This run uses the ASAP7 PDK with modified .lib files. The gates' delay, capacitance and power values were changed, so the results differ from those of the original ASAP7. The other PDK files (.lef, .gds, wire RC) are unchanged.

File: config.mk
export PLATFORM = asap7
export DESIGN_NAME = mem_arbiter
export DESIGN_NICKNAME = d
export VERILOG_FILES = /design/src/rtl/mem_arbiter.sv
export SDC_FILE = /design/constraint.sdc
export NUM_CORES = 1
export LEC_CHECK = 0
export ABC_AREA = 1
export BUFFER_PORTS_ARGS = -buffer_cell BUFx2_ASAP7_75t_R
export CORE_MARGIN = 1.5
export CORE_UTILIZATION = 39
export CORNER = WC
export CTS_CLUSTER_SIZE = 14
export DETAILED_ROUTE_END_ITERATION = 10
export MAX_ROUTING_LAYER = M5
export PLACE_DENSITY = 0.87
export SYNTH_ARGS = -nofsm -noshare
export SYNTH_HDL_FRONTEND = slang
export SYNTH_SLANG_ARGS = --single-unit
export WC_NLDM_LIB_FILES = /design/modified/asap7sc7p5t_AO_RVT_SS_nldm_211120.lib /design/modified/asap7sc7p5t_INVBUF_RVT_SS_nldm_220122.lib /design/modified/asap7sc7p5t_OA_RVT_SS_nldm_211120.lib /design/modified/asap7sc7p5t_SIMPLE_RVT_SS_nldm_211120.lib /design/modified/asap7sc7p5t_SEQ_RVT_SS_nldm_220123.lib
File: constraint.sdc
# times in ps, capacitances in fF
create_clock -name clk -period 670 [get_ports clk]
set_input_delay 100.5 -clock clk [delete_from_list [all_inputs] [get_ports clk]]
set_output_delay 100.5 -clock clk [all_outputs]
set_load 5 [all_outputs]
File: src/rtl/mem_arbiter.sv
// Single-port RAM arbiter between instruction fetch and load/store requesters.
// Data has fixed priority; a starvation limit forces a fetch grant under contention.
module mem_arbiter #(
    parameter int unsigned ADDR_W     = 7,
    parameter int unsigned STARVE_MAX = 4
) (
    input  logic              clk,
    input  logic              rst,
    input  logic              i_req,
    input  logic [ADDR_W-1:0] i_addr,
    output logic              i_gnt,
    output logic              i_rvalid,
    output logic [31:0]       i_rdata,
    input  logic              d_req,
    input  logic              d_we,
    input  logic [3:0]        d_be,
    input  logic [ADDR_W-1:0] d_addr,
    input  logic [31:0]       d_wdata,
    output logic              d_gnt,
    output logic              d_rvalid,
    output logic [31:0]       d_rdata,
    output logic              mem_en,
    output logic [3:0]        mem_we,
    output logic [ADDR_W-1:0] mem_addr,
    output logic [31:0]       mem_wdata,
    input  logic [31:0]       mem_rdata,
    output logic [15:0]       conflict_cnt
);

    localparam int unsigned STARVE_W   = 4;
    localparam int unsigned CONFLICT_W = 16;
    localparam logic [STARVE_W-1:0] STARVE_LIM = STARVE_W'(STARVE_MAX);

    typedef enum logic [1:0] {
        OWN_NONE  = 2'd0,
        OWN_FETCH = 2'd1,
        OWN_DATA  = 2'd2
    } owner_e;

    owner_e                owner_q, owner_d;
    logic [STARVE_W-1:0]   starve_q, starve_d;
    logic [CONFLICT_W-1:0] conflict_q, conflict_d;

    // Grant decision: data wins unless fetch has been denied STARVE_MAX cycles in a row
    always_comb begin
        i_gnt = 1'b0;
        d_gnt = 1'b0;
        if (!rst) begin
            if (d_req && i_req && (starve_q == STARVE_LIM)) begin
                i_gnt = 1'b1;
            end else if (d_req) begin
                d_gnt = 1'b1;
            end else if (i_req) begin
                i_gnt = 1'b1;
            end
        end
    end

    // Winner drives the RAM port directly
    always_comb begin
        mem_en    = i_gnt | d_gnt;
        mem_addr  = d_gnt ? d_addr : i_addr;
        mem_we    = (d_gnt && d_we) ? d_be : 4'b0000;
        mem_wdata = d_wdata;
    end

    always_comb begin
        owner_d    = OWN_NONE;
        starve_d   = starve_q;
        conflict_d = conflict_q;

        if (i_gnt) begin
            owner_d = OWN_FETCH;
        end else if (d_gnt) begin
            owner_d = OWN_DATA;
        end

        if (i_gnt || !i_req) begin
            starve_d = '0;
        end else if (starve_q < STARVE_LIM) begin
            starve_d = starve_q + STARVE_W'(1);
        end

        if (i_req && d_req && (conflict_q != {CONFLICT_W{1'b1}})) begin
            conflict_d = conflict_q + CONFLICT_W'(1);
        end
    end

    always_ff @(posedge clk) begin
        if (rst) begin
            owner_q    <= OWN_NONE;
            starve_q   <= '0;
            conflict_q <= '0;
        end else begin
            owner_q    <= owner_d;
            starve_q   <= starve_d;
            conflict_q <= conflict_d;
        end
    end

    assign i_rvalid     = (owner_q == OWN_FETCH);
    assign d_rvalid     = (owner_q == OWN_DATA);
    assign i_rdata      = mem_rdata;
    assign d_rdata      = mem_rdata;
    assign conflict_cnt = conflict_q;

endmodule
File: asap7_excerpts/config.mk
# Some lines of asap7/config.mk
# The design's config.mk overrides what is set with ?=.
export DONT_USE_CELLS          = *x1p*_ASAP7* *xp*_ASAP7*
export DONT_USE_CELLS          += SDF* ICG*
export IO_PLACER_H             ?= M4
export IO_PLACER_V             ?= M5
export PLACE_DENSITY ?= 0.60
export MIN_ROUTING_LAYER       ?= M2
export MIN_CLK_ROUTING_LAYER   ?= M4
export MAX_ROUTING_LAYER       ?= M7
File: asap7_excerpts/tech.lef
# Some lines of asap7/lef/asap7_tech_1x_201209.lef
LAYER M2
  TYPE ROUTING ;
  DIRECTION HORIZONTAL ;
  WIDTH 0.018 ;
  PITCH 0.045 0.036 ;
END M2
LAYER M3
  TYPE ROUTING ;
  DIRECTION VERTICAL ;
  PITCH 0.036 ;
  WIDTH 0.018 ;
END M3
LAYER M4
  TYPE ROUTING ;
  DIRECTION HORIZONTAL ;
  PITCH 0.048 ;
  WIDTH 0.024 ;
END M4
LAYER M5
  TYPE ROUTING ;
  DIRECTION VERTICAL ;
  PITCH 0.048 ;
  WIDTH 0.024 ;
END M5
LAYER M6
  TYPE ROUTING ;
  DIRECTION HORIZONTAL ;
  PITCH 0.064 ;
  WIDTH 0.032 ;
END M6
LAYER M7
  TYPE ROUTING ;
  DIRECTION VERTICAL ;
  PITCH 0.064 ;
  WIDTH 0.032 ;
  TYPE ROUTING ;
  DIRECTION VERTICAL ;
END M7
# Some lines of asap7/lef/asap7sc7p5t_28_R_1x_220121a.lef
SITE asap7sc7p5t
  CLASS CORE ;
  SIZE 0.054 BY 0.270 ;
END asap7sc7p5t
File: asap7_excerpts/setRC.tcl
# Some lines of asap7/setRC.tcl
# Resistance in kohm and capacitance in fF, per um of wire. Final timing uses extracted values instead.
set_layer_rc -layer M2 -resistance 4.62311E-02 -capacitance 1.84542E-01
set_layer_rc -layer M3 -resistance 3.63251E-02 -capacitance 1.53955E-01
set_layer_rc -layer M4 -resistance 2.03083E-02 -capacitance 1.89434E-01
set_layer_rc -layer M5 -resistance 1.93005E-02 -capacitance 1.71593E-01
set_layer_rc -layer M6 -resistance 1.18619E-02 -capacitance 1.76146E-01
set_layer_rc -layer M7 -resistance 1.25311E-02 -capacitance 1.47030E-01
set_wire_rc -signal -resistance 3.23151E-02 -capacitance 1.73323E-01
set_wire_rc -clock -resistance 5.13971E-02 -capacitance 1.44549E-01
File: asap7_excerpts/modified/cells.lib
/* modified .lib: these are not the original PDK's values */
/* An excerpt, not the whole library; the values are the modified ones that the flow read. It holds,
   for a selection of cell families, the type with the most instances after synthesis (run 1). It
   also covers part of the worst setup path after synthesis (run 1). Some of that path's arcs have
   their delay table, with only the index points near the path's slews and loads. Of an arc's
   conditions, only those that set its delay on the path are kept. Further tables are examples, with
   their first few index points only. All files have the units and conditions of the first.
   Everything else is left out. */
/* /design/modified/asap7sc7p5t_AO_RVT_SS_nldm_211120.lib (modified) */
library (asap7sc7p5t_AO_RVT_SS_nldm_211120) {
  delay_model : table_lookup;
  capacitive_load_unit (1,ff);
  leakage_power_unit : "1pW";
  time_unit : "1ps";
  voltage_unit : "1V";
  nom_voltage : 0.63;
  lu_table_template (delay_template_7x7_x1) {
    variable_1 : input_net_transition;
    variable_2 : total_output_net_capacitance;
  }
  cell (AOI21x1_ASAP7_75t_R) {
    area : 0.11664;
    leakage_power () {
      value : 2658.89;
    }
    pin (Y) {
      direction : output;
      function : "(!A1 * !B) + (!A2 * !B)";
      timing () {
        related_pin : "B";
        timing_sense : negative_unate;
        timing_type : combinational;
        when : "(A1 * !A2)";
        cell_rise (delay_template_7x7_x1) {
          index_1 ("10, 20, 40, 80");
          index_2 ("5.76, 11.52, 23.04");
          values ( \
            "44.9968, 78.491, 145.534", \
            "47.7443, 81.2116, 148.288", \
            "53.6406, 87.2561, 154.26", \
            "65.5103, 99.0941, 165.995" \
          );
        }
      }
    }
    pin (A1) {
      direction : input;
      capacitance : 1.02945;
    }
    pin (A2) {
      direction : input;
      capacitance : 0.885352;
    }
    pin (B) {
      direction : input;
      capacitance : 1.06635;
    }
  }
}
/* /design/modified/asap7sc7p5t_INVBUF_RVT_SS_nldm_220122.lib (modified) */
library (asap7sc7p5t_INVBUF_RVT_SS_nldm_211120) {
  lu_table_template (delay_template_7x7_x1) {
    variable_1 : input_net_transition;
    variable_2 : total_output_net_capacitance;
  }
  power_lut_template (power_template_7x7_x1) {
    variable_1 : input_transition_time;
    variable_2 : total_output_net_capacitance;
  }
  cell (BUFx12f_ASAP7_75t_R) {
    area : 0.26244;
    pin (Y) {
      direction : output;
      function : "A";
      timing () {
        related_pin : "A";
        timing_sense : positive_unate;
        timing_type : combinational;
        cell_fall (delay_template_7x7_x1) {
          index_1 ("5, 10");
          index_2 ("5.76, 11.52");
          values ( \
            "28.1932, 32.3478", \
            "30.3433, 34.4731" \
          );
        }
      }
    }
    pin (A) {
      direction : input;
      capacitance : 1.5013;
    }
  }
  cell (BUFx2_ASAP7_75t_R) {
    area : 0.0729;
    leakage_power () {
      value : 2979.72;
    }
    pin (Y) {
      direction : output;
      function : "A";
      internal_power () {
        related_pin : "A";
        rise_power (power_template_7x7_x1) {
          index_1 ("5, 10");
          index_2 ("1.44, 2.88, 5.76");
          values ( \
            "0.139673, 0.146034, 0.151013", \
            "0.137742, 0.14389, 0.148922" \
          );
        }
      }
    }
    pin (A) {
      direction : input;
      capacitance : 0.349485;
    }
  }
  cell (INVx1_ASAP7_75t_R) {
    area : 0.04374;
    leakage_power () {
      value : 1541.6;
    }
    pin (Y) {
      direction : output;
      function : "!A";
    }
    pin (A) {
      direction : input;
      capacitance : 0.376198;
    }
  }
  cell (INVx5_ASAP7_75t_R) {
    area : 0.10206;
    pin (Y) {
      direction : output;
      function : "!A";
      timing () {
        related_pin : "A";
        timing_sense : negative_unate;
        timing_type : combinational;
        cell_rise (delay_template_7x7_x1) {
          index_1 ("5, 10, 20");
          index_2 ("2.88, 5.76, 11.52");
          values ( \
            "10.8623, 15.7212, 25.3001", \
            "13.2132, 18.1132, 27.7408", \
            "17.2271, 22.689, 32.2761" \
          );
        }
      }
    }
    pin (A) {
      direction : input;
      capacitance : 1.75356;
    }
  }
}
/* /design/modified/asap7sc7p5t_OA_RVT_SS_nldm_211120.lib (modified) */
library (asap7sc7p5t_OA_RVT_SS_nldm_211120) {
  lu_table_template (delay_template_7x7_x1) {
    variable_1 : input_net_transition;
    variable_2 : total_output_net_capacitance;
  }
  cell (OA21x2_ASAP7_75t_R) {
    area : 0.10206;
    leakage_power () {
      value : 5091.19;
    }
    pin (Y) {
      direction : output;
      function : "(A1 * B) + (A2 * B)";
      timing () {
        related_pin : "A1";
        timing_sense : positive_unate;
        timing_type : combinational;
        cell_rise (delay_template_7x7_x1) {
          index_1 ("5, 10");
          index_2 ("1.44, 2.88");
          values ( \
            "39.8604, 47.5193", \
            "41.8815, 49.551" \
          );
        }
      }
    }
    pin (A1) {
      direction : input;
      capacitance : 0.513005;
    }
    pin (A2) {
      direction : input;
      capacitance : 0.542924;
    }
    pin (B) {
      direction : input;
      capacitance : 0.531608;
    }
  }
}
/* /design/modified/asap7sc7p5t_SIMPLE_RVT_SS_nldm_211120.lib (modified) */
library (asap7sc7p5t_SIMPLE_RVT_SS_nldm_211120) {
  lu_table_template (delay_template_7x7_x1) {
    variable_1 : input_net_transition;
    variable_2 : total_output_net_capacitance;
  }
  power_lut_template (power_template_7x7_x1) {
    variable_1 : input_transition_time;
    variable_2 : total_output_net_capacitance;
  }
  cell (AND2x2_ASAP7_75t_R) {
    area : 0.08748;
    leakage_power () {
      value : 4110.4;
    }
    pin (Y) {
      direction : output;
      function : "(A * B)";
    }
    pin (A) {
      direction : input;
      capacitance : 0.447496;
    }
    pin (B) {
      direction : input;
      capacitance : 0.490388;
    }
  }
  cell (AND3x2_ASAP7_75t_R) {
    area : 0.10206;
    pin (Y) {
      direction : output;
      function : "(A * B * C)";
      timing () {
        related_pin : "A";
        timing_sense : positive_unate;
        timing_type : combinational;
        cell_rise (delay_template_7x7_x1) {
          index_1 ("10, 20, 40");
          index_2 ("2.88, 5.76");
          values ( \
            "52.9588, 65.491", \
            "55.9596, 68.353", \
            "63.0476, 75.4513" \
          );
        }
      }
    }
    pin (A) {
      direction : input;
      capacitance : 0.548068;
    }
    pin (B) {
      direction : input;
      capacitance : 0.509482;
    }
    pin (C) {
      direction : input;
      capacitance : 0.542222;
    }
  }
  cell (NAND2x1_ASAP7_75t_R) {
    area : 0.08748;
    leakage_power () {
      value : 1274.88;
    }
    pin (Y) {
      direction : output;
      function : "(!A) + (!B)";
    }
    pin (A) {
      direction : input;
      capacitance : 0.832409;
    }
    pin (B) {
      direction : input;
      capacitance : 0.832;
    }
  }
  cell (NAND2x2_ASAP7_75t_R) {
    area : 0.1458;
    pin (Y) {
      direction : output;
      function : "(!A) + (!B)";
      timing () {
        related_pin : "B";
        timing_sense : negative_unate;
        timing_type : combinational;
        cell_fall (delay_template_7x7_x1) {
          index_1 ("10, 20");
          index_2 ("1.44, 2.88");
          values ( \
            "13.7666, 17.9148", \
            "17.4465, 22.0484" \
          );
        }
      }
    }
    pin (A) {
      direction : input;
      capacitance : 1.6121;
    }
    pin (B) {
      direction : input;
      capacitance : 1.71985;
    }
  }
  cell (NOR2x1_ASAP7_75t_R) {
    area : 0.08748;
    leakage_power () {
      value : 1731.24;
    }
    pin (Y) {
      direction : output;
      function : "(!A * !B)";
      timing () {
        related_pin : "A";
        timing_sense : negative_unate;
        timing_type : combinational;
        cell_rise (delay_template_7x7_x1) {
          index_1 ("5, 10");
          index_2 ("0.72, 1.44, 2.88");
          values ( \
            "12.1319, 16.1775, 24.1803", \
            "13.5518, 17.6274, 25.6632" \
          );
        }
      }
      internal_power () {
        related_pin : "B";
        rise_power (power_template_7x7_x1) {
          index_1 ("5, 10");
          index_2 ("0.72, 1.44, 2.88");
          values ( \
            "0.150413, 0.152602, 0.153804", \
            "0.14638, 0.149006, 0.151203" \
          );
        }
      }
    }
    pin (A) {
      direction : input;
      capacitance : 0.82738;
    }
    pin (B) {
      direction : input;
      capacitance : 0.840976;
    }
  }
  cell (OR3x1_ASAP7_75t_R) {
    area : 0.08748;
    leakage_power () {
      value : 2247.25;
    }
    pin (Y) {
      direction : output;
      function : "(A) + (B) + (C)";
      timing () {
        related_pin : "A";
        timing_sense : positive_unate;
        timing_type : combinational;
        cell_rise (delay_template_7x7_x1) {
          index_1 ("5, 10");
          index_2 ("0.72, 1.44");
          values ( \
            "15.5931, 19.5434", \
            "17.0068, 20.9765" \
          );
        }
      }
    }
    pin (A) {
      direction : input;
      capacitance : 0.384425;
    }
    pin (B) {
      direction : input;
      capacitance : 0.357632;
    }
    pin (C) {
      direction : input;
      capacitance : 0.357997;
    }
  }
  cell (XNOR2x2_ASAP7_75t_R) {
    area : 0.16038;
    leakage_power () {
      value : 6592.72;
    }
    pin (Y) {
      direction : output;
      function : "(A * B) + (!A * !B)";
      timing () {
        related_pin : "A";
        timing_sense : positive_unate;
        timing_type : combinational;
        when : "B";
        cell_rise (delay_template_7x7_x1) {
          index_1 ("5, 10");
          index_2 ("1.44, 2.88");
          values ( \
            "47.3721, 56.1146", \
            "49.3381, 58.0837" \
          );
        }
      }
    }
    pin (A) {
      direction : input;
      capacitance : 0.820994;
    }
    pin (B) {
      direction : input;
      capacitance : 0.7815;
    }
  }
}
/* /design/modified/asap7sc7p5t_SEQ_RVT_SS_nldm_220123.lib (modified) */
library (asap7sc7p5t_SEQ_RVT_SS_nldm_220123) {
  lu_table_template (delay_template_7x7) {
    variable_1 : input_net_transition;
    variable_2 : total_output_net_capacitance;
  }
  power_lut_template (passive_power_template_7x1) {
    variable_1 : input_transition_time;
  }
  cell (DFFHQNx1_ASAP7_75t_R) {
    area : 0.2916;
    leakage_power () {
      value : 4879.77;
    }
    pin (QN) {
      direction : output;
      function : "IQN";
      timing () {
        related_pin : "CLK";
        timing_sense : non_unate;
        timing_type : rising_edge;
        cell_rise (delay_template_7x7) {
          index_1 ("5, 10");
          index_2 ("0.72, 1.44, 2.88");
          values ( \
            "61.3152, 68.1159, 79.2517", \
            "62.9234, 69.7195, 80.8605" \
          );
        }
      }
    }
    pin (CLK) {
      direction : input;
      capacitance : 0.321579;
      internal_power () {
        when : "(!D * !QN)";
        fall_power (passive_power_template_7x1) {
          index_1 ("5, 10, 20");
          values ( \
            "0.410685, 0.408771, 0.405043" \
          );
        }
      }
    }
    pin (D) {
      direction : input;
      capacitance : 0.377803;
    }
    ff (IQN,IQNN) {
      clocked_on : "CLK";
      next_state : "!D";
    }
  }
}
(results with the modified .lib)
After elaboration in Yosys (flattened, before gate mapping):

Cells that the tools add are included.
Widths: inputs -> output; s select.

* $add $sub $neg: 2
* order comparisons: 1
* equality and inequality tests: 4
* muxes and demuxes: 11
* bitwise logic cells: 1
* reduce and logical (&&, ||, !) cells: 8

Operators by type and width (count)
* $add 16x1->16 const B: 1
* $ne 16x16->1 const B: 1
* $mux 1: 8
* $mux 7: 1
* $add 4x1->4 const B: 1
* $eq 4x3->1 const B: 1
* $logic_and 1x1->1: 4
* $lt 4x3->1 const B: 1
* $mux 4: 1
* $reduce_or 2->1: 2
* $eq 2x1->1 const B: 1
* $eq 2x2->1 const B: 1
* $mux 2: 1
* $logic_not 1->1: 1
* $logic_or 1x1->1: 1
* $or 1x1->1: 1

* register bits after elaboration: 22
* input port bits: 87
* output and inout bits: 128
* logic and storage cells: 31

Logic depth before layout (Yosys ltp):

Gate-level depths: netlist (run 1).

* depth in word-level cells: 6
* mapped depth: 8
* depth with buffers taken out: 8

Worst setup path after synthesis (run 1):

OpenSTA, ideal clock, no wires.

* path type: input-to-output
* start: input port rst
* end: output port mem_we[2]
* data arrival time: 358.6 ps
* data required time: 569.5 ps
* setup slack: 210.9 ps
* stages on the path: 6
* buffers on the path: 2
* path through: BUFx12f -> INVx5 -> NAND2x2 -> AOI21x1 -> BUFx12f -> AND3x2

* word-level cells in the longest chain between the ends: 3

Ends and longest elaborated chain
* from (decl): line 8 `input logic rst,`
* $mux 1: line 48 `if (!rst) begin`
* named net d_gnt: line 19 `output logic d_gnt,`
* $logic_and 1x1->1: line 63 `mem_we = (d_gnt && d_we) ? d_be : 4'b0000;`
* $mux 4: line 63
* to (decl): line 23 `output logic [3:0] mem_we,`

The timed path passes the listed nets, and every way through them passes these cells.

Final worst setup path (run 1):

* start: register starve_q[2]
* end: output port mem_we[1]

* word-level cells in the longest chain between the ends: 6

Ends and longest elaborated chain
* from (decl): line 41 `logic [STARVE_W-1:0] starve_q, starve_d;`
* from (signal assigned): line 96 `starve_q <= starve_d;`
* $eq 4x3->1: line 49 `if (d_req && i_req && (starve_q == STARVE_LIM)) begin`
* $logic_and 1x1->1: line 49
* $mux 1: line 49
* $mux 1: line 48
* $logic_and 1x1->1: line 63
* $mux 4: line 63

No other way between the ends.

The excerpt's cells in the synthesized netlist (run 1):

Instances and area
* BUFx2: count 98, total area 7.144 um2
* NOR2x1: count 45, total area 3.937 um2
* INVx1: count 34, total area 1.487 um2
* DFFHQNx1: count 22, total area 6.415 um2
* AOI21x1: count 21, total area 2.449 um2
* NAND2x1: count 7, total area 0.612 um2
* AND2x2: count 6, total area 0.525 um2
* BUFx12f: count 4, total area 1.050 um2
* OR3x1: count 3, total area 0.262 um2
* NAND2x2: count 2, total area 0.292 um2
* OA21x2: count 2, total area 0.204 um2
* XNOR2x2: count 1, total area 0.160 um2
* AND3x2: count 1, total area 0.102 um2
* INVx5: count 1, total area 0.102 um2
* other types (12): count 34, total area 3.747 um2
* all cells: count 281, total area 28.489 um2

Worst setup path after synthesis (run 1), arc by arc:

OpenSTA, ideal clock, no wires.

* path type: input-to-output
* arrival at the input port: 100.5 ps

Arc by arc
* BUFx12f: timing arc A -> Y, edge in and out fall -> fall, input slew 0.0 ps, output load 8.85 fF, arc delay 28.3 ps, arrival at the output 128.8 ps
* INVx5: timing arc A -> Y, edge in and out fall -> rise, input slew 18.5 ps, output load 3.27 fF, arc delay 17.4 ps, arrival at the output 146.1 ps
* NAND2x2: timing arc B -> Y, edge in and out rise -> fall, input slew 19.3 ps, output load 2.13 fF, arc delay 19.4 ps, arrival at the output 165.5 ps
* AOI21x1: timing arc B -> Y, edge in and out fall -> rise, input slew 21.3 ps, output load 8.48 fF, arc delay 63.9 ps, arrival at the output 229.5 ps
* BUFx12f: timing arc A -> Y, edge in and out rise -> rise, input slew 118.6 ps, output load 10.17 fF, arc delay 61.3 ps, arrival at the output 290.8 ps
* AND3x2: timing arc A -> Y, edge in and out rise -> rise, input slew 27.7 ps, output load 5.00 fF, arc delay 67.8 ps, arrival at the output 358.6 ps

* data arrival time: 358.6 ps
* data required time: 569.5 ps
* setup slack: 210.9 ps

(results with the modified .lib)
==> results of run 1 <==
==> state kept, by name, indices dropped and copies added, names as in the netlist <==
name / count
starve_q: 4
conflict_cnt: 16
owner_q: 2
==> final cells by class <==
cell class	count	share of cell area [%]
Clock buffer	3	0.8269
Inverter	42	7.552
Multi-Input combinational cell	114	44.54
Sequential cell	22	24.26
Tap cell	62	6.836
Timing Repair Buffer	56	15.99
==> power groups by stage <==
stage / logic (mW) / registers, mW / clock network, mW
2_1_floorplan: 0.0310 / 0.0295 / 0
3_3_place_gp: 0.0132 / 0.0295 / 0
3_5_place_dp: 0.0134 / 0.0296 / 0
4_1_cts: 0.0134 / 0.0283 / 0.0109
5_1_grt: 0.0140 / 0.0284 / 0.0119
6_report: 0.0133 / 0.0283 / 0.0106
==> through the flow <==
step                      instance area [sq um]  hold slack [ps]
final                                     26.45            56.83
after global routing                      26.45            52.15
after CTS                                 26.45            54.34
after detailed placement                  26.23            73.05
after global placement                    26.23            72.36
after floorplan                           28.49            68.61
==> metal layers <==
| layer | global-route usage (%) | part of all wire (%) | up-vias |
|---|---|---|---|
| M7 | - | 0 | - |
| M6 | - | 0 | 0 |
| M5 | 3.050 | 13 | 0 |
| M4 | 1.418 | 7.5 | 170 |
| M3 | 8.486 | 46 | 113 |
| M2 | 7.916 | 33 | 792 |
| M1 | - | - | 664 |
==> cells in the final DEF, fill, tap and decap left out <==
| cell type | count |
|---|---|
| AND2x2 | 6 |
| AND3x1 | 5 |
| AND3x2 | 1 |
| AND3x4 | 1 |
| AND4x1 | 1 |
| AO21x1 | 8 |
| AOI211x1 | 2 |
| AOI21x1 | 21 |
| BUFx2 | 57 |
| BUFx6f | 2 |
| DFFHQNx1 | 22 |
| INVx1 | 34 |
| INVx2 | 7 |
| INVx5 | 1 |
| NAND2x1 | 7 |
| NAND2x2 | 2 |
| NOR2x1 | 45 |
| NOR2x2 | 2 |
| NOR3x1 | 4 |
| NOR3x2 | 1 |
| OA21x2 | 2 |
| OAI21x1 | 1 |
| OR3x1 | 3 |
| OR4x1 | 1 |
| XNOR2x2 | 1 |
==> how the worst min path moves through the flow <==
stage / end / cells past startpoint
after floorplan: starve_q[3] / 1
after global placement: starve_q[3] / 1
after detailed placement: starve_q[3] / 1
after CTS: owner_q[1] / 2
after global routing: owner_q[1] / 2
final: owner_q[1] / 2
==> cell families after synthesis <==
group | count (synthesis) | synth area share, %
AND/OR/NAND/NOR | 79 | 27.38
buffers and inverters | 145 | 36.13
XOR/XNOR | 1 | 0.5629
AO/OA/AOI/OAI | 34 | 13.41
flip-flops | 22 | 22.52
==> results by stage, run 1 <==
Route:
- Dividing the detail-routed wire length by the instance count gives around 1.5 um.
- The routed length on M4 is between 30 and 40 um.
- The post-detailed-route via-to-cell ratio is between 5 and 6.
- The routed layout has approximately 1700 vias.
- The number of detailed-route iterations in the first pass is 2.
- The final layout contains routed wiring with a total length of about 450 um.
- Once detail routing completed, the nets flagged for antenna violations numbered 0.
- In the final routing, the length of wire on M2 measures roughly 150 um.
- The final routed DRC violation total is 0.
- For this block, the initial DRC count from the detailed router was 44.
- Wire segments on M3 add up to approximately 210 um in the final route.

GRT:
- The total track usage is between 5 and 6%.
- Entering global routing, the biggest net connects 20 pins.
- The first global-routing pass estimated 755 um of wire.
- The via count of the first global-routing pass is approximately 1700.
- For this run the aggregate overflow at the end of global routing stands at 0.

Worst setup path:
- The required time at the worst-slack endpoint is 570 ps.
- The critical path class is reg -> out.
- The cell count of the worst reg-to-reg path is 8.
- The capture point of the critical path is mem_we[1].
- The beginning of the critical path is starve_q[2].
- The peak fanout along the critical path is 19.
- Data on the critical path arrives at its endpoint at 472 ps.
- The master of the slowest instance on the critical path is AND4x1.
- The critical path contains buffers and inverters numbering 2 combined.
- The largest single stage delay on the critical path is around 78 ps.
- The capture instance of the worst register-to-register path is conflict_cnt[1].
- The setup check on the worst reg-to-reg path leaves a slack of about 220 ps.
- STA classifies the critical path startpoint as a register.
- The critical path crosses 5 cells after its start point.
- The worst reg2reg path startpoint is conflict_cnt[4].
- Among cell families on the critical path, the largest total delay comes from simple AND/OR/NAND/NOR gates.
- The type of element capturing the critical path is an output pin.
- Traced cell by cell, the critical path runs through INVx1, AND4x1, AOI21x1, AND3x4, BUFx2.

Floorplanning:
- The x dimension of the die is about 12 um.
- The standard-cell row count is 31.
- For this configuration, the core starts out at a cell density of between 30% and 40%.
- The floorplan step defined a die boundary enclosing roughly 130 sq um.
- The height of the die is roughly 12 um.
- In this run the standard cell core region covers 71.41 sq um.
- The top-level I/O count is between 200 and 250.

Timing:
- The upper clock frequency limit is approximately 1700 MHz.
- The total count of hold-check failures in the final report is 0.
- Setup violations remaining at the end of the flow were counted as 0.
- The total negative slack for setup checks is 0 ps.
- The final number of max-transition violations is 0.
- Subtracting the final worst setup slack from the clock period gives between 500 and 600 ps.
- In the finished design, the share of the clock period the worst path needs comes to 85.52%.
- The smallest setup slack after layout is roughly 97 ps.
- Setup repair after global routing left no endpoint under its margin.
- In this run the tightest slew margin relative to its limit is approximately two fifths.
- The largest clock skew in the final design is 7.706 ps.
- The transition time at the pin with the least slew margin is roughly 200 ps.

Status:
- The flow ran to the end, and the final reports show no timing, DRC or antenna violations.

Min path:
- The startpoint identified for the worst hold timing path is i_req.
- In this run the worst hold path is classified as in -> reg.

Yosys:
- The top flip-flop cell by instance count after synthesis is DFFHQNx1.
- The share of the synthesized area in the top cell type is about a quarter.
- The cell count after synthesis is around 280.
- Counting instances in the post-synthesis netlist gives the leading cell types as 98 x BUFx2, 45 x NOR2x1, 34 x INVx1.
- Of all cell types, the one taking the most synthesized area is BUFx2.
- The proportion of register bits with asynchronous set or reset after synthesis is 0%.
- The post-synth net total is roughly 370.
- Synthesis instantiated 26 different standard cells from the library.
- The most repeated cell in the gate-level netlist after synthesis is BUFx2.
- The summed instance area of the synthesized netlist is roughly 28 sq um.
- Yosys attributes the largest share of cell area to BUFx2 25%, DFFHQNx1 23%, NOR2x1 14%.
- The post-synthesis sequential element count is 22.
- The mean instance size in the synthesized netlist is slightly above 0.1 sq um.
- For this run, the number of Yosys warnings is 1.
- Sequential cells were found to cover between 20% and 30% of the synthesized design area.

Final layout:
- The multi-input logic area is between 10 and 15 sq um.
- Of the cells placed in the final design, the portion with a size suffix greater than 1 is 35.02%.
- The register area is ~6.4 sq um.
- The layout net count is between 300 and 400.
- The final-layout fill cell count is roughly 370.
- The area growth from synthesis to layout is -7.164%.
- The number of antenna cells inserted is 0.
- Once layout is complete, the cells apart from fillers number roughly 300.
- The share of the core filled with cells is around 37%.

Power and ir drop:
- The share of total power dissipated in the clock network is about a fifth.
- The power share of the sequential group is a little over half.
- For this design the static power due to leakage is around 490 nW.
- Net switching is between 20% and 30% of the power.
- Combinational logic burns 25.4% of the power.
- The internal power of the cells totals about 0.037 mW.
- The total power per unit cell area is 1974 nW/um^2.
- The post-layout total power is approximately 0.052 mW.
- The switching power is 0.01476 mW.
- The maximum VDD drop is 0.5438 mV.

Place:
- The pre-CTS setup slack is approximately 150 ps.
- The number of placed instances, taps included, is around 300.
- The final weighted congestion in routability-driven placement is about 0.5.
- During placement, the flow inserted port buffers numbering 54.
- The total half-perimeter wirelength after legalization and detailed placement is approximately 390 um.

Clock tree:
- The number of setup buffers added after CTS is 0.
- The latest clock arrival within the worst-skew pair is between 70 and 80 ps.
- After clock tree synthesis, the clock-pin slew on the worst setup and hold paths is a little over 50 ps.
- Clock tree synthesis selected as its root buffer the cell BUFx2.
- The number of gates resized after CTS is 0.
- The clock drives 22 sinks.
- The number of buffers inserted by hold repair at cts is 0.
- The clock passes through at most 2 buffers.
- TritonCTS built the clock tree.
- The total CTS buffers is 3.
- The number of levels in the clock H-tree is 1.

Flow run:
- The max-capacitance violation count is 0.
No activity file was read; power rests on OpenSTA's default activity.
==> run 2, diff against run 1 <==
clock period = 560 ps   (was 670 ps; I/O delays follow)
(results with the modified .lib)
==> run 2 against run 1 <==
Sequential power up 20%; clock skew is 0.80 ps lower; register-to-register slack worse by 48 ps; sequential share of layout area shrank 0.51 points; combinational power is 23% higher; die area did not move; global-route usage is 0.28 points lower; critical path type unchanged; largest cell class unchanged.
==> results by stage, run 2 (synthesized netlist as in run 1, its figures left out) <==
Status:
- The run finished with clean final reports.

Timing:
- Subtracting the final worst setup slack from the clock period gives around 530 ps.
- The number of endpoints failing setup at the final stage was 0 (unchanged).
- The remaining max-slew budget at the tightest pin came to 68.93% (+30 points).
- For this run, the top clock speed supported by timing is about 1900 MHz.
- The total count of hold-check failures in the final report was 0 (unchanged).
- The largest clock skew in the final design is 6.906 ps (-0.8000 ps).
- The transition time at the pin with the least slew margin is 99.44 ps (-97.21 ps).
- Setup repair after global routing left no endpoint under its margin.
- The final critical-path share of the clock period is 95.21%.
- The total negative slack for setup checks was 0 ps (unchanged).
- The final number of max-transition violations is 0 (unchanged).

Floorplanning:
- The top-level I/O count is 215 (unchanged).
- The x dimension of the die was 11.55 um (unchanged).
- The height of the die was 11.55 um (unchanged).
- The area of the die is 133.3 sq um (unchanged).
- The starting density of the core was 39.89% (unchanged).
- The standard-cell row count is 31 (unchanged).
- The core footprint is 71.41 sq um (unchanged).

Final layout:
- The area growth from synthesis to layout is -5.168%.
- The final-layout fill cell count is 333 (-9.0%).
- In the layout the commonest cells are 57 x BUFx2, 45 x NOR2x1, 34 x INVx1, 22 x DFFHQNx1, 21 x AOI21x1.
- The number of non-filler instances in the completed layout is 303 (+1.3%).
- The library cell used most frequently in the layout, excluding fill and tap cells, is BUFx2.
- The share of the core filled with cells came to 37.83% (+0.80 points).
- The fraction of final layout cells with drive strength greater than 1 is 36.51% (+1.5 points).
- The number of antenna cells inserted came to 0 (unchanged).
- The layout net count is 329 (+0.92%).
- The flip-flop count of the largest register, all copies and words added came to 16 (unchanged).

Route:
- The post-detailed-route via-to-cell ratio is 5.653 (-2.8%).
- The routed wire length is 438 um (-3.5%).
- The iteration-0 DRC count of the detailed router was 38 (-14%).
- The number of detailed-route iterations in the first pass is 2 (unchanged).
- The wire length on M3 is 196 um (-5.3%).
- The per-cell routed wire length was 1.446 um (-4.8%).
- The detailed-route via count is 1713 (-1.5%).
- The routed length on M4 is 36 um (+5.9%).
- The final routed DRC violation total is 0 (unchanged).
- The wire length on M2 is 143 um (-5.3%).
- The number of nets with antenna violations after routing is 0 (unchanged).

Worst setup path:
- The peak fanout along the critical path came to 8 (-11).
- The type of origin of the critical path is a register.
- The worst setup path is captured at an output pin.
- The required time at the worst-slack endpoint is 476 ps (-94 ps).
- The data arrival at the endpoint of the critical path is 449 ps (-23 ps).
- The critical path class is reg -> out.

Power and ir drop:
- The total power per unit cell area is 2434 nW/um^2 (+23%).
- The reported leakage power is 514.9 nW (+4.9%).
- The maximum VDD drop was 0.5675 mV (+4.4%).

Place:
- The final weighted congestion in routability-driven placement is 0.5095 (-0.91%).
- The number of port buffers was 54 (unchanged).
- The placed cell count is 296 (unchanged).
- The total half-perimeter wirelength after legalization and detailed placement is 374.2 um (-2.8%).

Clock tree:
- The number of levels in the clock H-tree was 1 (unchanged).
- TritonCTS built the clock tree.
- The latest clock arrival within the worst-skew pair came to 76 ps (about the same).
- The CTS sink count is 22 (unchanged).
- The maximum root-to-sink buffer count is 2 (unchanged).
- The total CTS buffers is 3 (unchanged).
- The register clock-pin slew on the reported worst setup and hold paths is 53 ps (+3 ps).
- The tree is rooted in a BUFx2.

GRT:
- The total congestion overflow is 0 (unchanged).
- The total track usage is 5.249% (-0.28 points).
- The via count of the first global-routing pass is 1672 (-4.0%).
- The maximum number of pins on one net before global-route repair came to 20 (unchanged).
- The first-pass GRT wire length was 720 um (-4.6%).

Min path:
- The path class of the lowest-slack min-delay path is in -> reg.

Flow run:
- The max-capacitance violation count is 0 (unchanged).
-- run 2: changes by cell type in the layout (fill, tap and decap cells not counted), sizes merged --
cell | before | now
BUF | 59 | 63
-- run 2: worst paths after layout --
check | slack (ps) | depth (start not counted) | startpoint | to
worst min register to register | 74 | 1 | starve_q[3] | starve_q[3]
worst max-delay path | 27 | 7 | starve_q[2] | mem_addr[1]
worst max register to register | 172 | 8 | conflict_cnt[0] | conflict_cnt[6]
worst min-delay path | 39 | 2 | i_req | owner_q[1]
-- run 2: layer usage --
| metal | track usage (%) | vias up | part of all wire, % |
|---|---|---|---|
| M7 | - | - | 0 |
| M6 | - | 0 | 0 |
| M5 | 3.050 | 0 | 14 |
| M4 | 1.389 | 167 | 8.2 |
| M3 | 8.079 | 114 | 45 |
| M2 | 7.307 | 761 | 33 |
| M1 | - | 671 | - |
-- run 2: what timing repair did --
| item | 4_1_cts | 5_1_grt |
|---|---|---|
| setup buffers | 0 | 3 |
| resized for setup | 0 | 1 |
| setup endpoints to repair | 0 | 11 |
| hold buffers | 0 | 0 |
-- run 2: area by class of cell --
type | instances | area [sq um] | area share (%)
clock buffers | 4 | 0.3353 | 1.241
inverters | 42 | 1.997 | 7.393
multi-input cells | 114 | 11.80 | 43.66
flip-flops and latches | 22 | 6.415 | 23.75
well taps | 62 | 1.808 | 6.692
repair buffers | 59 | 4.666 | 17.27
-- run 2: worst max-delay path: stages, from the launching register on --
cell      delay (ps)
DFFHQNx1          78
INVx1             36
AND4x2            76
AOI21x1           46
BUFx6f            54
NOR2x1            14
AO21x1            20
BUFx2             49
-- run 2: stage by stage --
stage | setup slack (ps) | power, mW | area [sq um] | hold WS (ps)
after floorplan | 133.9 | 0.07231 | 28.49 | 68.61
after global placement | 83.79 | 0.05106 | 26.23 | 72.53
after detailed placement | 76.34 | 0.05126 | 26.23 | 74.79
after CTS | 0.8679 | 0.06566 | 26.56 | 37.01
after global routing | 1.382 | 0.06845 | 27.02 | 33.83
final | 26.80 | 0.06575 | 27.02 | 38.91
-- run 2: report_power, final --
| group | internal [mW] | switching, mW |
|---|---|---|
| sequential | 0.0335 | 0.000338 |
| clock | 0.00696 | 0.00847 |
| combinational | 0.00690 | 0.00912 |
==> run 3, diff against run 2 <==
CORE_MARGIN = unset   (was 1.5)
CORE_UTILIZATION = 35   (was 39)
PLACE_DENSITY = unset   (was 0.87)
PLACE_DENSITY_LB_ADDON = 0.08   (was unset)
clock period = 490 ps   (was 560 ps; I/O delays follow)
(results with the modified .lib)
==> run 3 against run 2 <==
Critical path depth stayed put; sequential share of layout area decreased by 1.2 points; largest cell class unchanged; register-to-register slack worse by 57 ps; clock power grew 21%; critical endpoint unchanged; sequential power increased by 14%; first-iteration DRC count shrank 16%; sequential cell count stayed put; total power rose by 19%; global-route usage grew 0.85 points; critical path type unchanged; clock skew rose by 0.12 ps; clock-buffer cell count unchanged.
==> results by stage, run 3 (synthesized netlist as in run 1, its figures left out) <==
Route:
- The final routed DRC violation total is 0 (unchanged).
- The number of detailed-route iterations in the first pass is 2 (unchanged).
- The routed wire length was 470 um (+7.3%).
- The iteration-0 DRC count of the detailed router is 32 (-16%).
- The post-detailed-route via-to-cell ratio is 5.348 (-5.4%).
- The per-cell routed wire length is 1.516 um (+4.9%).
- The number of nets with antenna violations after routing is 0 (unchanged).
- The detailed-route via count is 1658 (-3.2%).

Clock tree:
- The register clock-pin slew on the reported worst setup and hold paths is 58 ps (+5 ps).
- The number of levels in the clock H-tree is 1 (unchanged).
- The CTS sink count is 22 (unchanged).
- The root buffer cell chosen for the clock tree is BUFx2.
- TritonCTS built the clock tree.
- The total CTS buffers is 3 (unchanged).
- The maximum root-to-sink buffer count was 2 (unchanged).
- The number of buffers inserted by hold repair at cts is 0 (unchanged).
- The latest clock arrival within the worst-skew pair was 79 ps (+3 ps).

Place:
- The placed cell area is 26.49 sq um (+1.0%).
- The number of port buffers is 54 (unchanged).
- The final weighted congestion in routability-driven placement is 0.5240 (+2.8%).
- The pre-CTS setup slack came to 25.02 ps (-51.32 ps).
- The total half-perimeter wirelength after legalization and detailed placement is 375.1 um (+0.24%).

Timing:
- Setup repair after global routing could not meet its margin everywhere.
- The total negative slack for setup checks came to 0 ps (unchanged).
- The largest clock skew in the final design was 7.027 ps (+0.1212 ps).
- The upper clock frequency limit is about 2100 MHz.
- The final critical-path required period is ~470 ps.
- The transition time at the pin with the least slew margin is 90.57 ps (-8.862 ps).
- The smallest setup slack after layout came to 18.94 ps (-7.862 ps).
- The total count of hold-check failures in the final report is 0 (unchanged).
- The final critical-path share of the clock period is ~96%.
- The number of endpoints failing setup at the final stage is 0 (unchanged).
- The remaining max-slew budget at the tightest pin is 71.70% (+2.8 points).
- The worst-case hold slack is 24.17 ps (-14.74 ps).
- The final number of max-transition violations was 0 (unchanged).

Final layout:
- The share of the core filled with cells came to 35.56% (-2.3 points).
- The number of antenna cells inserted came to 0 (unchanged).
- The multi-input logic area came to 11.80 sq um (unchanged).
- Leaving out fill and tap cells, the most frequent cells in the layout are 45 x NOR2x1, 45 x BUFx2, 33 x INVx1, 22 x DFFHQNx1, 21 x AOI21x1.
- The flip-flop count of the largest register, all copies and words added came to 16 (unchanged).
- The fraction of final layout cells with drive strength greater than 1 is 37.70% (+1.2 points).
- Compared with the post-synthesis result, the final layout area differs by -0.3061%.
- The layout net count was 332 (+0.91%).
- The final non-filler cell area is 28.40 sq um (+5.1%).
- The register area is 6.415 sq um (unchanged).
- The final-layout fill cell count is 455 (+37%).

Floorplanning:
- The standard-cell row count is 33 (+6.5%).
- The starting density of the core came to 35.67% (-4.2 points).
- The core footprint is 79.87 sq um (+12%).
- The top-level I/O count was 215 (unchanged).
- The x dimension of the die came to 11.02 um (-4.5%).
- The area of the die is 121.5 sq um (-8.9%).
- The height of the die was 11.02 um (-4.5%).

GRT:
- The M3 capacity usage during global routing is 7.847% (-0.23 points).
- The via count of the first global-routing pass is 1634 (-2.3%).
- After global routing, the most crowded layer is M2.
- The M2 layer usage reported by global route came to 9.997% (+2.7 points).
- The first-pass GRT wire length is 738 um (+2.5%).
- The maximum number of pins on one net before global-route repair is 18 (-10%).
- The total track usage is 6.098% (+0.85 points).
- The total congestion overflow came to 0 (unchanged).
- The global-route track usage on M4 is 2.004% (+0.62 points).

Worst setup path:
- The data arrival at the endpoint of the critical path is 398 ps (-52 ps).
- The critical path class is reg -> out.
- The peak fanout along the critical path came to 8 (unchanged).
- The worst setup path is captured at an output pin.
- The required time at the worst-slack endpoint is 417 ps (-59 ps).
- The worst setup path is launched from a register.

Power and ir drop:
- The maximum VDD drop is 0.6929 mV (+22%).
- The reported leakage power is 592.3 nW (+15%).
- The total power per unit cell area is 2761 nW/um^2 (+13%).

Flow run:
- The max-capacitance violation count was 0 (unchanged).

Status:
- The flow ran to the end, and the final reports show no timing, DRC or antenna violations.

Min path:
- The path class of the lowest-slack min-delay path is in -> reg.
==> run 3: cell types whose count changed in the layout (fill, tap and decap cells not counted), sizes merged <==
cell | before | now
BUF | 63 | 66
==> run 3: worst paths after layout <==
check             slack [ps]  cells past startpoint             from              end
setup / recovery          19                      7      starve_q[2]      mem_addr[1]
hold / removal            24                      2            i_req       owner_q[1]
setup reg to reg         114                      8  conflict_cnt[0]  conflict_cnt[4]
hold reg to reg           73                      1      starve_q[3]      starve_q[3]
==> run 3: area by class of cell <==
class | count | area share [%]
repair buffers | 62 | 20.84
clock buffers | 4 | 1.181
inverters | 42 | 7.084
multi-input cells | 114 | 41.53
flip-flops and latches | 22 | 22.59
well taps | 66 | 6.776
==> run 3: where the power goes <==
part	internal (mW)	switching [mW]	total, mW
logic	0.00992	0.0107	0.0211
clock network	0.00797	0.0106	0.0186
registers	0.0383	0.000394	0.0387
==> run 3: repair_timing <==
item / in CTS / in global routing
pin swaps: 2 / 1
gates cloned: 1 / 0
resized for setup: 10 / 25
setup endpoints to repair: 13 / 12
setup buffers: 4 / 0
==> run 3: worst max-delay path, cell delays in order, from the launching register on <==
cell and delay (ps):
DFFHQNx1 82, INVx2 22, AND4x2 71, AOI21x1 26
BUFx6f 46, NOR2x1 14, AO21x1 23, BUFx6f 34
==> run 3: stage by stage <==
stage               power (mW)  cells
floorplan              0.08256    281
global placement       0.05877    301
detailed placement     0.05874    301
CTS                    0.07768    310
global route           0.08138    310
finish                 0.07841    310
==> run 3: layer usage <==
metal	share of wire, %	vias to the layer above	wire, um
M5	12	0	55
M3	39	87	182
M6	0	0	0
M4	8.7	180	41
M2	40	714	190
M1	-	677	-
M7	0	-	0
